==> config.mk <==
export PLATFORM = asap7
export DESIGN_NAME = cpu_trace_emitter
export DESIGN_NICKNAME = d
export VERILOG_FILES = /design/src/rtl/cpu_trace_emitter.sv
export SDC_FILE = /design/constraint.sdc
export NUM_CORES = 1
export LEC_CHECK = 0
export ABC_CLOCK_PERIOD_IN_PS = 470
export BUFFER_PORTS_ARGS = -buffer_cell BUFx2_ASAP7_75t_R
export CAP_MARGIN = 30
export CORE_MARGIN = 2.5
export CORE_UTILIZATION = 53
export CORNER = TC
export CTS_CLUSTER_SIZE = 8
export DETAILED_ROUTE_END_ITERATION = 10
export GPL_ROUTABILITY_DRIVEN = 0
export PLACE_DENSITY = 0.79
export SYNTH_ARGS = -nofsm -noshare
export SYNTH_HDL_FRONTEND = slang
export SYNTH_SLANG_ARGS = --single-unit
export TNS_END_PERCENT = 30
==> constraint.sdc <==
# times in ps, capacitances in fF
create_clock -name clk -period 470 [get_ports clk]
set_input_delay 94 -clock clk [delete_from_list [all_inputs] [get_ports clk]]
set_output_delay 94 -clock clk [all_outputs]
set_load 2 [all_outputs]
==> src/rtl/cpu_trace_emitter.sv <==
// Serializes one CPU write-back event into an ASCII trace frame, one character per handshake.
// Optional build macro TRACE_EMITTER_NEWLINE_EN appends 8'h0A after the closing '#'.
module cpu_trace_emitter (
  input  logic        clk,
  input  logic        reset,
  input  logic        req_valid,
  output logic        req_ready,
  input  logic        req_kind,
  input  logic [15:0] req_time,
  input  logic [31:0] req_pc,
  input  logic [4:0]  req_grf,
  input  logic [31:0] req_addr,
  input  logic [31:0] req_data,
  output logic [7:0]  char,
  output logic        char_valid,
  input  logic        char_ready,
  output logic        frame_done,
  output logic [1:0]  fsm_state
);

  // Handshakes: an event is taken on a rising edge with req_valid && req_ready, and a
  // character moves on a rising edge with char_valid && char_ready; char is held otherwise.
  typedef enum logic [1:0] {IDLE = 2'd0, CONV = 2'd1, EMIT = 2'd2} state_t;

`ifdef TRACE_EMITTER_NEWLINE_EN
  localparam logic [5:0] LAST_SLOT = 6'd38;
`else
  localparam logic [5:0] LAST_SLOT = 6'd37;
`endif

  state_t      state;
  logic [3:0]  conv_cnt;
  logic [5:0]  slot;
  logic [15:0] bcd;
  logic [13:0] bin;
  logic        kind_q;
  logic [31:0] pc_q;
  logic [4:0]  grf_q;
  logic [31:0] addr_q;
  logic [31:0] data_q;

  logic [15:0] bcd_adj;
  logic [1:0]  grf_tens;
  logic [3:0]  grf_ones;
  logic [5:0]  next_slot;
  logic [7:0]  next_char;

  assign fsm_state = state;

  function automatic logic [7:0] hex_char(input logic [3:0] n);
    return (n < 4'd10) ? (8'h30 + {4'h0, n}) : (8'h57 + {4'h0, n});
  endfunction

  always_comb begin
    bcd_adj = bcd;
    for (int i = 0; i < 4; i++) begin
      if (bcd[4*i +: 4] >= 4'd5) bcd_adj[4*i +: 4] = bcd[4*i +: 4] + 4'd3;
    end
  end

  always_comb begin
    grf_tens = 2'd0;
    grf_ones = grf_q[3:0];
    if (grf_q >= 5'd30) begin
      grf_tens = 2'd3;
      grf_ones = 4'(grf_q - 5'd30);
    end else if (grf_q >= 5'd20) begin
      grf_tens = 2'd2;
      grf_ones = 4'(grf_q - 5'd20);
    end else if (grf_q >= 5'd10) begin
      grf_tens = 2'd1;
      grf_ones = 4'(grf_q - 5'd10);
    end
  end

  // Slots form a fixed layout; insignificant time/grf digit slots are jumped over.
  always_comb begin
    next_slot = slot + 6'd1;
    case (slot)
      6'd0: begin
        if (bcd[15:12] != 4'd0)     next_slot = 6'd1;
        else if (bcd[11:8] != 4'd0) next_slot = 6'd2;
        else if (bcd[7:4] != 4'd0)  next_slot = 6'd3;
        else                        next_slot = 6'd4;
      end
      6'd16: next_slot = (kind_q || grf_tens != 2'd0) ? 6'd17 : 6'd18;
      6'd18: if (!kind_q) next_slot = 6'd25;
      default: ;
    endcase
  end

  always_comb begin
    next_char = 8'h00;
    case (next_slot) inside
      6'd0:            next_char = "^";
      [6'd1:6'd4]:     next_char = 8'h30 + {4'h0, 4'(bcd >> {6'd4 - next_slot, 2'b00})};
      6'd5:            next_char = "@";
      [6'd6:6'd13]:    next_char = hex_char(4'(pc_q >> {6'd13 - next_slot, 2'b00}));
      6'd14:           next_char = ":";
      6'd15:           next_char = " ";
      6'd16:           next_char = kind_q ? "*" : "$";
      [6'd17:6'd24]: begin
        if (kind_q)              next_char = hex_char(4'(addr_q >> {6'd24 - next_slot, 2'b00}));
        else if (next_slot == 6'd17) next_char = 8'h30 + {6'h00, grf_tens};
        else                     next_char = 8'h30 + {4'h0, grf_ones};
      end
      6'd25:           next_char = " ";
      6'd26:           next_char = "<";
      6'd27:           next_char = "=";
      6'd28:           next_char = " ";
      [6'd29:6'd36]:   next_char = hex_char(4'(data_q >> {6'd36 - next_slot, 2'b00}));
      6'd37:           next_char = "#";
      6'd38:           next_char = 8'h0A;
      default:         next_char = 8'h00;
    endcase
  end

  always_ff @(posedge clk) begin
    if (reset) begin
      state      <= IDLE;
      req_ready  <= 1'b1;
      char_valid <= 1'b0;
      char       <= 8'h00;
      frame_done <= 1'b0;
      conv_cnt   <= 4'd0;
      slot       <= 6'd0;
      bcd        <= 16'd0;
      bin        <= 14'd0;
      kind_q     <= 1'b0;
      pc_q       <= 32'd0;
      grf_q      <= 5'd0;
      addr_q     <= 32'd0;
      data_q     <= 32'd0;
    end else begin
      frame_done <= 1'b0;
      case (state)
        IDLE: begin
          if (req_valid) begin
            kind_q    <= req_kind;
            pc_q      <= req_pc;
            grf_q     <= req_grf;
            addr_q    <= req_addr;
            data_q    <= req_data;
            bin       <= 14'((req_time > 16'd9999) ? 16'd9999 : req_time);
            bcd       <= 16'd0;
            conv_cnt  <= 4'd0;
            req_ready <= 1'b0;
            state     <= CONV;
          end
        end
        CONV: begin
          bcd      <= {bcd_adj[14:0], bin[13]};
          bin      <= {bin[12:0], 1'b0};
          conv_cnt <= conv_cnt + 4'd1;
          if (conv_cnt == 4'd13) begin
            conv_cnt   <= 4'd0;
            slot       <= 6'd0;
            char       <= "^";
            char_valid <= 1'b1;
            state      <= EMIT;
          end
        end
        EMIT: begin
          if (char_ready) begin
            if (slot == LAST_SLOT) begin
              slot       <= 6'd0;
              char       <= 8'h00;
              char_valid <= 1'b0;
              req_ready  <= 1'b1;
              frame_done <= 1'b1;
              state      <= IDLE;
            end else begin
              slot <= next_slot;
              char <= next_char;
            end
          end
        end
        default: state <= IDLE;
      endcase
    end
  end

endmodule

# Yosys cells after proc, flatten, opt, wreduce, memory -nomap -nowiden
# Index checks and enable logic that the tools add are counted.
[word_totals] ff_bits=155 input_bits=122 out_inout_bits=13
[classes] n_addsub=22 n_lt_le_gt_ge=19 n_eq_ne=21 shift=4 muxes=67 bitwise_logic=2 reduce_logical=22
[ops] cell="8-bit 2-to-1 mux" n=20
[ops] cell="32-bit by 8-bit >> shifter with 4-bit output" n=3
[ops] cell="6-bit by 5-bit equality test with 1-bit output (second input constant)" n=8
[ops] cell="6-bit 2-to-1 mux" n=7
[ops] cell="4-bit 2-to-1 mux" n=10
[ops] cell="6-bit by 4-bit adder with 7-bit output (first input constant)" n=5
[ops] cell="16-bit case mux with 2 select lines" n=1
[ops] cell="14-bit 2-to-1 mux" n=2
[ops] cell="14-bit case mux with 2 select lines" n=1
[ops] cell="7-bit by 4-bit adder with 8-bit output (first input constant)" n=3
[ops] cell="6-bit equality test (second input constant)" n=3
[ops] cell="6-bit case mux with 3 select lines" n=1
[ops] cell="4-bit by 3-bit greater-or-equal comparator with 1-bit output (second input constant)" n=4
[ops] cell="16-bit by 14-bit greater-than comparator with 1-bit output (second input constant)" n=1
[ops] cell="16-bit 2-to-1 mux" n=1
[ops] cell="8-bit case mux with 2 select lines" n=1
[ops] cell="16-bit by 8-bit >> shifter with 4-bit output" n=1
[ops] cell="2-bit 2-to-1 mux" n=7
[ops] cell="4-bit by 2-bit adder with 4-bit output (second input constant)" n=3
[ops] cell="6-bit by 4-bit equality test with 1-bit output (second input constant)" n=2
[ops] cell="6-bit by 5-bit greater-or-equal comparator with 1-bit output (second input constant)" n=2
[ops] cell="6-bit zero test" n=2
[ops] cell="4-bit less-than comparator (second input constant)" n=3
[ops] cell="6-bit case mux with 2 select lines" n=1
[ops] cell="39 further kinds" n=65

# Longest topological paths before layout
# Gate-level depths: netlist of the first run.
[depth] word_depth=28 mapped_depth=14

# Worst setup path before layout of the first run
# OpenSTA, ideal clock, no wires.
[synth_path] path_type="register to register" from="register slot[2]" to="register char[1]" setup_ps=20.8 t_arrival_ps=444.7 slack_ps=4.5 path_stages_with_launch=14 n_path_buf=3 path_cell_list="DFFHQNx1 BUFx6f AND4x2 AND3x4 BUFx12f AOI211x1 BUFx6f AO21x1 AO21x1 AND3x1 OR4x1 OA221x2 OA211x2 OAI22x1"
[synth_between] elab_chain_len=23 word_cells_on_any_way=72 cone_classes="12 x add/sub; 11 x order compare; 14 x eq/ne; 4 x shift; 25 x mux; 6 x reduce/logical"
[synth_lines] element="start: declaration" line="33" source="logic [5:0] slot;"
[synth_lines] element="start signal: assignment" line="173" source="slot <= next_slot;"
[synth_lines] element="6-bit by 1-bit adder with 6-bit output" line="78" source="next_slot = slot + 6'd1;"
[synth_lines] element="6-bit 2-to-1 mux" line="87" source="6'd18: if (!kind_q) next_slot = 6'd25;"
[synth_lines] element="6-bit case mux with 3 select lines" line="79" source="case (slot)"
[synth_lines] element="6-bit subtractor" line="111" source="[6'd29:6'd36]: next_char = hex_char(4'(data_q >> {6'd36 - next_slot, 2'b00}));"
[synth_lines] element="32-bit by 8-bit >> shifter with 4-bit output" line="111"
[synth_lines] element="7-bit by 4-bit adder with 8-bit output, or another cell as far along" line="51" source="return (n < 4'd10) ? (8'h30 + {4'h0, n}) : (8'h57 + {4'h0, n});"
[synth_lines] element="8-bit 2-to-1 mux" line="51"
[synth_lines] element="8-bit 2-to-1 mux (13 in series)" line="94" source="case (next_slot) inside"
[synth_lines] element="8-bit 2-to-1 mux (*)" line="165" source="if (slot == LAST_SLOT) begin"
[synth_lines] element="8-bit 2-to-1 mux (*)" line="164" source="if (char_ready) begin"
[synth_lines] element="8-bit case mux with 2 select lines (*)" line="136" source="case (state)"
[synth_lines] element="end signal: assignment" line="158" source="char <= \"^\";"
[synth_lines] element="end signal: assignment" line="174" source="char <= next_char;"
[synth_lines] element="end: declaration" line="14" source="output logic [7:0] char,"
# Every way passes the cells marked *; elsewhere a longest branch is shown, timed or not. The select of a mux whose other input is x is not followed.
# A chain may end at the register's enable or synchronous reset.

# Worst setup path in the final report of the first run
[layout_path] from="register bcd[9]" to="register char[0]"
[layout_between] elab_chain_len=24 word_cells_on_any_way=67 cone_classes="11 x add/sub; 11 x order compare; 10 x eq/ne; 4 x shift; 25 x mux; 6 x reduce/logical"
[layout_lines] element="start: declaration" line="34" source="logic [15:0] bcd;"
[layout_lines] element="start signal: assignment" line="152" source="bcd <= {bcd_adj[14:0], bin[13]};"
[layout_lines] element="4-bit nonzero test (*)" line="82" source="else if (bcd[11:8] != 4'd0) next_slot = 6'd2;"
[layout_lines] element="6-bit 2-to-1 mux (*)" line="82"
[layout_lines] element="6-bit 2-to-1 mux (*)" line="81" source="if (bcd[15:12] != 4'd0) next_slot = 6'd1;"
[layout_lines] element="6-bit case mux with 3 select lines (*)" line="79"
[layout_lines] element="6-bit subtractor" line="111"
[layout_lines] element="32-bit by 8-bit >> shifter with 4-bit output" line="111"
[layout_lines] element="7-bit by 4-bit adder with 8-bit output, or another cell as far along" line="51"
[layout_lines] element="8-bit 2-to-1 mux" line="51"
[layout_lines] element="8-bit 2-to-1 mux (12 in series)" line="94"
[layout_lines] element="8-bit 2-to-1 mux (*)" line="94"
[layout_lines] element="8-bit 2-to-1 mux (*)" line="165"
[layout_lines] element="8-bit 2-to-1 mux (*)" line="164"
[layout_lines] element="8-bit case mux with 2 select lines (*)" line="136"
# Marks and branches as above.

==> flow_metrics.env, run 1 <==
export IMPL_final_instance_count_excl_fill=1256
export IMPL_io_buffers=133
export IMPL_grt_start_max_net_pins=105
export IMPL_dr_wl_m3_um=1390
export IMPL_cts_root_buffer="BUFx4"
export IMPL_dieArea_sq_um=422
export IMPL_cp_max_fo=5
export IMPL_swShare_pct=28.4
export IMPL_p_switching_uw=303
export IMPL_overflow=0
export IMPL_num_vias=10300
export IMPL_synth_area_leaders="DFFHQNx1, OA211x2, NAND2x1, OA21x2, BUFx2"
export IMPL_start_util_pct=54.7
export IMPL_intPower_uw=767
export IMPL_clk_latency_ps=89
export IMPL_firstDrtPassIters=4
export IMPL_yosysWarningCount=1
export IMPL_register_area_sq_um=44.9
export IMPL_synth_nets=1110
export IMPL_cap_violations=0
export IMPL_drive_above_1_share_pct=46.3
export IMPL_p_leak_nw=144
export IMPL_power_mw=1.07
export IMPL_async_flop_share_pct=0
export IMPL_power_density_nw_per_um2=7230
export IMPL_synth_top_area_share_pct=35.1
export IMPL_crit_arrival_ps=542
export IMPL_setup_ws_ps=6.14
export IMPL_die_w_um=20.5
export IMPL_synth_cell_area_sq_um=128
export IMPL_wl_m2_um=1170
export IMPL_areaGrowthSynthToFinish_pct=15.5
export IMPL_core_sq_um=234
export IMPL_fin_crit_sh_pct=98.7
export IMPL_crit_path_start_kind="register"
export IMPL_cts_buffers=17
export IMPL_place_ws_ps=3.18
export IMPL_max_vdd_ir_drop_v=0.00300
export IMPL_fmax_mhz=2160
export IMPL_hpwl_um=2420
export IMPL_synth_most_common_cell="DFFHQNx1"
export IMPL_rows=56
export IMPL_crit_type="register to register"
export IMPL_avgViaCountPerCell=8.21
export IMPL_track_usage_pct=8.77
export IMPL_clockBufferDepth=2
export IMPL_synth_area_leader_cell="DFFHQNx1"
export IMPL_end_kind="register"
export IMPL_seq_area_frac_synth_pct=35.1
export IMPL_hp_class="primary input to register"
export IMPL_m4WireLength_um=433
export IMPL_n_antenna_cell=0
export IMPL_fin_nets=1253
export IMPL_synth_seq_cells=154
export IMPL_slew_violations=0
export IMPL_wl_per_cell_um=2.55
export IMPL_wl_um=3200
export IMPL_io_pins=135
export IMPL_rsz0062_at_grt="true"
export IMPL_slew_headroom_pct=37.3
export IMPL_period_needed_ps=464
export IMPL_synth_ff_type="DFFHQNx1"
export IMPL_grt_pass1_wl_um=4860
export IMPL_grt_pass1_vias=9070
export IMPL_final_antenna_net_count=0
export IMPL_clock_sinks=154
export IMPL_cts_tree="built"
export IMPL_clock_skew_ps=9.46
export IMPL_seq_power_share_pct=43.0
export IMPL_die_h_um=20.5
export IMPL_p_clk_share_pct=37.0
export IMPL_worstMarginPinSlew_ps=201
export IMPL_multi_input_area_sq_um=73.7
export IMPL_critical_path_required_ps=548
export IMPL_status="completed"
export IMPL_placed_cells=1218
export IMPL_ys_types=44
export IMPL_htreeDepth=4
export IMPL_synthCells=988
export IMPL_yosys_top_cells_count="DFFHQNx1, OA211x2, NAND2x1, BUFx2, OA21x2"
export IMPL_clk_pin_slew_worst_paths_ps=20
export IMPL_pwr_share_comb_pct=20.0
export IMPL_fillCellCount=1225
export IMPL_hold_viol_final=0
export IMPL_syn_avg_cell_area_sq_um=0.130
export IMPL_drt_iter0_markers=405
export IMPL_drcViolationCount=0
export IMPL_finalSetupViolCount=0
[per-stage QoR]
step	hold slack (ps)	instance area [sq um]	utilization (%)	TNS [ps]
after floorplan	56.6	128	-	0
after global placement	59.0	141	60.0	0
after detailed placement	59.3	141	60.0	0
after CTS	36.7	147	62.8	0
after global routing	29.4	148	63.2	-0.544
final	35.1	148	63.2	0
[registers in the layout (all words and copies together), names as in the netlist, 2 cells and up]
signal     count
conv_cnt       4
bin           14
addr_q        32
pc_q          32
data_q        32
char           7
grf_q          5
bcd           16
fsm_state      2
slot           6
[layout make-up]
class / instances / share of cell area [%]
clock buffer: 22 / 3.16
timing repair buffer: 212 / 11.6
multi-input combinational: 691 / 49.8
clock inverter: 10 / 1.31
tap: 112 / 2.21
inverter: 54 / 1.61
tie: 1 / 0.0296
sequential: 154 / 30.4
[power groups by stage]
stage | registers (mW) | logic [mW] | clock network [mW]
3_5_place_dp | 0.473 | 0.211 | 0
6_report | 0.461 | 0.214 | 0.396
5_1_grt | 0.461 | 0.223 | 0.409
2_1_floorplan | 0.467 | 0.176 | 0
3_3_place_gp | 0.474 | 0.209 | 0
4_1_cts | 0.461 | 0.212 | 0.397
[per-layer routing]
layer / GRT usage (%) / share of wire (%)
M2: 19.9 / 37
M3: 15.4 / 44
M4: 3.87 / 14
M5: 3.99 / 6.3
M6: 0 / 0
M7: 0 / 0
[worst max-delay path, stage by stage, from the launching register on]
cell and delay [ps]:
DFFHQNx1 69, AND4x1 48, AND5x1 51, AO21x1 35, OA21x2 36, XNOR2x2 38, OR4x1 40, OA31x2 35
OA211x2 33, OR4x1 41, OA31x2 25
[cells in the final DEF (no fill, tap or decap), types with 21 or more instances in the layout]
master / instances
NAND2x1: 124
AND2x2: 50
OR3x1: 37
BUFx2: 133
INVx1: 53
NOR2x1: 27
DFFHQNx1: 153
OA21x2: 58
AO21x1: 52
AND3x1: 29
OAI22x1: 21
BUFx3: 71
OA211x2: 132
[what timing repair did]
action,4_1_cts,5_1_grt
endpoints found under the setup margin,2,3
resized for setup,2,5
pin swaps,0,3
cloned,0,0
setup buffers,0,6
endpoints found under the hold margin,0,0
hold buffers,0,0
[cells by family after synthesis]
family	synth area share, %
AO/OA/AOI/OAI	33.3
AND/OR/NAND/NOR	22.9
flip-flops	35.1
buffers and inverters	7.42
XOR/XNOR	1.13
adder cells (fa/ha/maj)	0.102
other	0.0341
[path summary, 6_finish.rpt]
kind / endpoint / depth (start not counted) / slack [ps] / startpoint
max: char[0]$_SDFFE_PP0P_ / 10 / 6 / bcd[9]$_SDFFE_PP0P_
min: addr_q[29]$_SDFFE_PP0P_ / 2 / 35 / req_addr[29]
max reg2reg: char[0]$_SDFFE_PP0P_ / 10 / 6 / bcd[9]$_SDFFE_PP0P_
min reg2reg: char[6]$_SDFFE_PP0P_ / 1 / 59 / char[6]$_SDFFE_PP0P_
Note: power is estimated with default switching activity, not from simulation.
==> run 2, diff against run 1 <==
Settings changed: ABC_AREA set to 1, CORE_ASPECT_RATIO set to 0.8, CORE_UTILIZATION 53 to 54.
==> run 2 against run 1 <==
Against the previous run: global-route usage rose by 0.30 points; clock skew down 1.5 ps; design area up 11%; area after synthesis grew 11%; non-clock buffer count grew 12; first-iteration DRC count shrank 54%; critical path type unchanged; critical endpoint is now char[3]$_SDFFE_PP0P_.
==> flow_metrics.env, run 2 <==
export IMPL_dieArea_sq_um=450
export IMPL_crit_path_start_kind="register"
export IMPL_r2r_end="char[3]$_SDFFE_PP0P_"
export IMPL_clk_latency_ps=89
export IMPL_crit_chain="BUFx3 -> BUFx3 -> XOR2x2 -> OAI21x1 -> BUFx3 -> XOR2x2 -> OAI21x1 -> OAI21x1 -> NOR2x2 -> NOR2x1 -> NAND2x1 -> NAND3x1 -> OAI21x1 -> AOI21x1"
export IMPL_swShare_pct=29.3
export IMPL_r2r_slack_ps=12
export IMPL_r2r_start="slot[2]$_SDFFE_PP0P_"
export IMPL_start_util_pct=55.9
export IMPL_rows=52
export IMPL_io_buffers=133
export IMPL_cp_num_buf_inv=3
export IMPL_slew_headroom_pct=25.5
export IMPL_crit_start="slot[2]$_SDFFE_PP0P_"
export IMPL_cp_max_fo=9
export IMPL_fin_nets=1490
export IMPL_worstMarginPinSlew_ps=238
export IMPL_die_w_um=23.1
export IMPL_synthCells=1193
export IMPL_synth_nets=1315
export IMPL_grt_start_max_net_pins=72
export IMPL_firstDrtPassIters=4
export IMPL_areaGrowthSynthToFinish_pct=16.0
export IMPL_cp_endpoint="char[3]$_SDFFE_PP0P_"
export IMPL_crit_type="register to register"
export IMPL_hp_class="primary input to register"
export IMPL_core_sq_um=253
export IMPL_drive_above_1_share_pct=38.5
export IMPL_io_pins=135
export IMPL_wl_um=3470
export IMPL_hold_viol_final=0
export IMPL_multi_input_area_sq_um=83.8
export IMPL_cts_buffers=17
export IMPL_synth_area_leader_cell="DFFHQNx1"
export IMPL_n_antenna_cell=0
export IMPL_r2r_cells=14
export IMPL_finalSetupViolCount=0
export IMPL_yosysWarningCount=1
export IMPL_postCtsHoldBufs=0
export IMPL_final_antenna_net_count=0
export IMPL_track_usage_pct=9.06
export IMPL_status="completed"
export IMPL_clock_sinks=154
export IMPL_register_area_sq_um=45.0
export IMPL_mostFrequentLayoutCells="NAND2x1, INVx1, DFFHQNx1"
export IMPL_cts_root_buffer="BUFx4"
export IMPL_synth_ff_type="DFFHQNx1"
export IMPL_seq_power_share_pct=40.1
export IMPL_power_density_nw_per_um2=7100
export IMPL_synth_cell_area_sq_um=142
export IMPL_clock_skew_ps=7.92
export IMPL_fin_crit_sh_pct=97.4
export IMPL_overflow=0
export IMPL_intPower_uw=825
export IMPL_drt_iter0_markers=188
export IMPL_synth_top_area_share_pct=31.7
export IMPL_synth_area_leaders="DFFHQNx1, OA21x2, NAND2x1, NOR2x1, AOI21x1"
export IMPL_critical_path_required_ps=538
export IMPL_period_needed_ps=458
export IMPL_clk_pin_slew_worst_paths_ps=17
export IMPL_hpwl_um=2650
export IMPL_final_core_util_pct=64.8
export IMPL_grt_pass1_wl_um=5260
export IMPL_num_vias=11000
export IMPL_p_switching_uw=341
export IMPL_grt_pass1_vias=9840
export IMPL_clockBufferDepth=2
export IMPL_wl_per_cell_um=2.34
export IMPL_syn_avg_cell_area_sq_um=0.119
export IMPL_rsz0062_at_grt="true"
export IMPL_max_vdd_ir_drop_v=0.00266
export IMPL_critPathTopFamily="XOR/XNOR gates"
export IMPL_drcViolationCount=0
export IMPL_slowest_stage="DFFHQNx2"
export IMPL_pwr_share_comb_pct=24.0
export IMPL_p_clk_share_pct=35.9
export IMPL_seq_area_frac_synth_pct=31.7
export IMPL_yosys_top_cells_count="NAND2x1, INVx1, DFFHQNx1, OA21x2, NOR2x1"
export IMPL_layout_commonest_cell="NAND2x1"
export IMPL_end_kind="register"
export IMPL_slew_violations=0
export IMPL_hold_slack_ps=27.8
export IMPL_cts_tree="built"
export IMPL_fmax_mhz=2180
export IMPL_cap_violations=0
export IMPL_fillCellCount=1312
export IMPL_async_flop_share_pct=0
export IMPL_ys_types=35
export IMPL_htreeDepth=4
export IMPL_path_depth=14
export IMPL_p_leak_nw=161
export IMPL_avgViaCountPerCell=7.44
export IMPL_crit_arrival_ps=526
export IMPL_die_h_um=19.5
export IMPL_path_common_cell="OAI21x1"
export IMPL_biggestRegsByFlops="addr_q: 32 flops, data_q: 32 flops, pc_q: 32 flops"
export IMPL_synth_seq_cells=154
export IMPL_synth_most_common_cell="NAND2x1"
export IMPL_critPathMaxStageDelay_ps=77
-- run 2: cells by family (layout without fill, tap and decap cells) --
family / after synthesis / in the layout / synth area share, %
AO/OA/AOI/OAI: 428 / 428 / 33.2
XOR/XNOR: 5 / 5 / 0.566
buffers and inverters: 231 / 419 / 9.08
flip-flops: 154 / 154 / 31.7
other: 1 / 1 / 0.0309
AND/OR/NAND/NOR: 374 / 374 / 25.4
-- run 2: timing repair --
item	in CTS	in global routing
endpoints found under the setup margin	2	6
setup buffers	1	36
pin swaps	0	23
gates resized for setup	1	8
-- run 2: metrics by stage --
step                      power [mW]  TNS, ps  cells  area [sq um]  setup WS (ps)
after floorplan                0.706        0   1193           142           16.2
after global placement         0.752        0   1416           154           7.82
after detailed placement       0.754    -1.72   1416           154          -1.72
after CTS                       1.16        0   1449           161           1.88
after global routing            1.19    -13.9   1485           164          -6.20
final                           1.17        0   1485           164           12.1
-- run 2: area by class of cell --
type / instances / share of cell area [%]
multi-input cells: 807 / 51.1
flip-flops and latches: 154 / 27.4
tie cells: 1 / 0.0266
repair buffers: 224 / 11.2
clock buffers: 24 / 3.30
well taps: 104 / 1.85
inverters: 163 / 4.47
clock inverters: 8 / 0.701
-- run 2: worst min-delay path by stage --
stage	depth (start not counted)	slack, ps	from	endpoint
floorplan	1	55	conv_cnt[1]$_SDFFE_PP0P_	conv_cnt[1]$_SDFFE_PP0P_
global placement	1	58	conv_cnt[1]$_SDFFE_PP0P_	conv_cnt[1]$_SDFFE_PP0P_
detailed placement	1	58	conv_cnt[1]$_SDFFE_PP0P_	conv_cnt[1]$_SDFFE_PP0P_
CTS	2	22	req_addr[18]	addr_q[18]$_SDFFE_PP0P_
global route	2	21	req_addr[18]	addr_q[18]$_SDFFE_PP0P_
finish	2	28	req_addr[18]	addr_q[18]$_SDFFE_PP0P_
-- run 2: layer usage --
layer,GRT usage (%),wire [um],vias to the layer above,share of wire (%)
M7,0,0,-,0
M6,0,4,0,0.12
M5,3.26,178,4,5.1
M4,4.53,497,126,14
M3,15.7,1490,781,43
M2,21.1,1290,5813,37
M1,-,-,4320,-
-- run 2: power by group through the flow --
stage	clock network [mW]	registers, mW	logic (mW)
2_1_floorplan	0	0.476	0.230
3_3_place_gp	0	0.480	0.272
3_5_place_dp	0	0.480	0.274
4_1_cts	0.420	0.468	0.275
5_1_grt	0.432	0.469	0.293
6_report	0.418	0.468	0.280
==> run 3, diff against run 2 <==
Settings changed: CORE_MARGIN 2.5 to 1, CORE_UTILIZATION 54 to 55, CTS_BUF_LIST set to BUFx2_ASAP7_75t_R BUFx4_ASAP7_75t_R BUFx8_ASAP7_75t_R, PLACE_DENSITY 0.79 to 0.81.
==> run 3 against run 2 <==
Against the previous run: worst setup slack got worse by 0.14 ps; critical path depth up 4; clock skew is 0.56 ps lower; wire length fell by 5.4%; maximum frequency barely moved; count of clock-buffer cells in the layout is 7 lower; sequential share of layout area rose by 0.23 points; non-clock buffer count decreased by 16; flip-flop and latch count stayed put; final cell count fell by 1.0%; clock power shrank 19%; global-route usage increased by 3.1 points; critical path type unchanged; critical endpoint is now char[0]$_SDFFE_PP0P_; largest power group unchanged.
==> flow_metrics.env, run 3 (same netlist as run 2, synthesis figures left out) <==
export IMPL_postCtsHoldBufs=0
export IMPL_fin_nets=1475
export IMPL_clockBufferDepth=2
export IMPL_critical_path_required_ps=536
export IMPL_cap_violations=0
export IMPL_drcViolationCount=0
export IMPL_areaGrowthSynthToFinish_pct=15.0
export IMPL_fin_crit_sh_pct=97.5
export IMPL_rsz0062_at_grt="true"
export IMPL_wl_per_cell_um=2.23
export IMPL_fillCellCount=1322
export IMPL_slowest_stage="DFFHQNx2"
export IMPL_finalSetupViolCount=0
export IMPL_grt_pass1_wl_um=5030
export IMPL_path_common_cell="NAND2x1"
export IMPL_slew_headroom_pct=43.3
export IMPL_grt_pass1_vias=10000
export IMPL_critPathMaxStageDelay_ps=77
export IMPL_layout_commonest_cell="NAND2x1"
export IMPL_track_usage_pct=12.2
export IMPL_clk_pin_slew_worst_paths_ps=22
export IMPL_hp_class="primary input to register"
export IMPL_wl_m2_um=1260
export IMPL_mostFrequentLayoutCells="NAND2x1, INVx1, DFFHQNx1"
export IMPL_crit_chain="NAND2x2 -> NOR2x2 -> NAND2x2 -> NOR2x2 -> NOR2x2 -> BUFx6f -> NAND2x1 -> NAND2x1 -> INVx1 -> NAND2x1 -> NAND2x1 -> AOI21x1 -> OAI21x1 -> NOR2x1 -> NOR2x1 -> NAND3x1 -> OAI21x1 -> AOI21x1"
export IMPL_p_leak_nw=157
export IMPL_dr_wl_m3_um=1470
export IMPL_wl_um=3280
export IMPL_clk_latency_ps=84
export IMPL_cts_root_buffer="BUFx4"
export IMPL_cts_tree="built"
export IMPL_end_kind="register"
export IMPL_crit_arrival_ps=524
export IMPL_n_antenna_cell=0
export IMPL_drt_iter0_markers=333
export IMPL_htreeDepth=4
export IMPL_final_core_util_pct=64.9
export IMPL_cp_max_fo=8
export IMPL_grt_start_max_net_pins=72
export IMPL_die_h_um=16.4
export IMPL_io_pins=135
export IMPL_m4WireLength_um=442
export IMPL_period_needed_ps=458
export IMPL_worstMarginPinSlew_ps=181
export IMPL_cts_buffers=17
export IMPL_overflow=0
export IMPL_start_util_pct=56.4
export IMPL_drive_above_1_share_pct=38.0
export IMPL_clock_sinks=154
export IMPL_final_instance_count_excl_fill=1470
export IMPL_dieArea_sq_um=326
export IMPL_clock_skew_ps=7.35
export IMPL_firstDrtPassIters=4
export IMPL_slew_violations=0
export IMPL_placed_cells=1415
export IMPL_biggestRegsByFlops="addr_q: 32 flops, data_q: 32 flops, pc_q: 32 flops"
export IMPL_core_sq_um=251
export IMPL_setup_tns_ps=0
export IMPL_status="completed"
export IMPL_max_vdd_ir_drop_v=0.00266
export IMPL_crit_path_start_kind="register"
export IMPL_io_buffers=133
export IMPL_num_vias=11200
export IMPL_power_density_nw_per_um2=6650
export IMPL_crit_type="register to register"
export IMPL_die_w_um=19.9
export IMPL_final_antenna_net_count=0
export IMPL_hpwl_um=2440
export IMPL_avgViaCountPerCell=7.61
export IMPL_rows=52
export IMPL_hold_viol_final=0
export IMPL_power_mw=1.08
export IMPL_fmax_mhz=2180
-- run 3: what timing repair did --
action | in CTS | in global routing
pin swaps | 0 | 10
setup buffers | 0 | 22
endpoints found under the setup margin | 1 | 6
gates cloned | 0 | 1
gates resized for setup | 3 | 10
-- run 3: final timing paths --
kind                                  from                  endpoint  slack (ps)  cells past startpoint
setup / recovery      slot[1]$_SDFFE_PP0P_      char[0]$_SDFFE_PP0P_          12                     18
hold reg to reg   conv_cnt[1]$_SDFFE_PP0P_  conv_cnt[1]$_SDFFE_PP0P_          58                      1
hold / removal                req_data[21]   data_q[21]$_SDFFE_PP0P_          30                      2
setup reg to reg      slot[1]$_SDFFE_PP0P_      char[0]$_SDFFE_PP0P_          12                     18
-- run 3: layout make-up --
| type | instances | area (sq um) | share of cell area [%] |
|---|---|---|---|
| sequential | 154 | 45.0 | 27.6 |
| tie | 1 | 0.0437 | 0.0269 |
| inverter | 163 | 7.30 | 4.49 |
| clock buffer | 17 | 2.90 | 1.78 |
| clock inverter | 15 | 3.32 | 2.04 |
| multi-input combinational | 808 | 84.2 | 51.7 |
| timing repair buffer | 208 | 17.1 | 10.5 |
| tap | 104 | 3.03 | 1.86 |
-- run 3: power breakdown --
group | leakage (nW) | switching (mW) | internal (mW)
combinational | 115 | 0.151 | 0.127
sequential | 34.9 | 0.0254 | 0.440
clock | 6.64 | 0.192 | 0.146
-- run 3: per-layer routing --
metal  up-vias  global-route usage, %  share of wire (%)
M2        5953                   31.3                 38
M1        4291                      -                  -
M6           0                      0                  0
M3         830                   22.1                 45
M4         120                   3.43                 13
M7           -                      0                  0
M5           0                   2.90                3.0
-- run 3: worst max-delay path: cells and delay by family (launching register included) --
kind,cells,cell delay [ps]
AOI/OAI and AO/OA,4,74
buffers and inverters,2,45
DFF,1,77
and+or+nand+nor,12,239
-- run 3: stage by stage --
step / worst slack (ps) / hold WS, ps / instance area, sq um
floorplan: 16.2 / 55.4 / 142
global placement: 10.6 / 58.0 / 154
detailed placement: 0.0913 / 57.7 / 154
CTS: 3.46 / 28.8 / 160
global route: -5.03 / 24.8 / 163
finish: 12.0 / 30.4 / 163
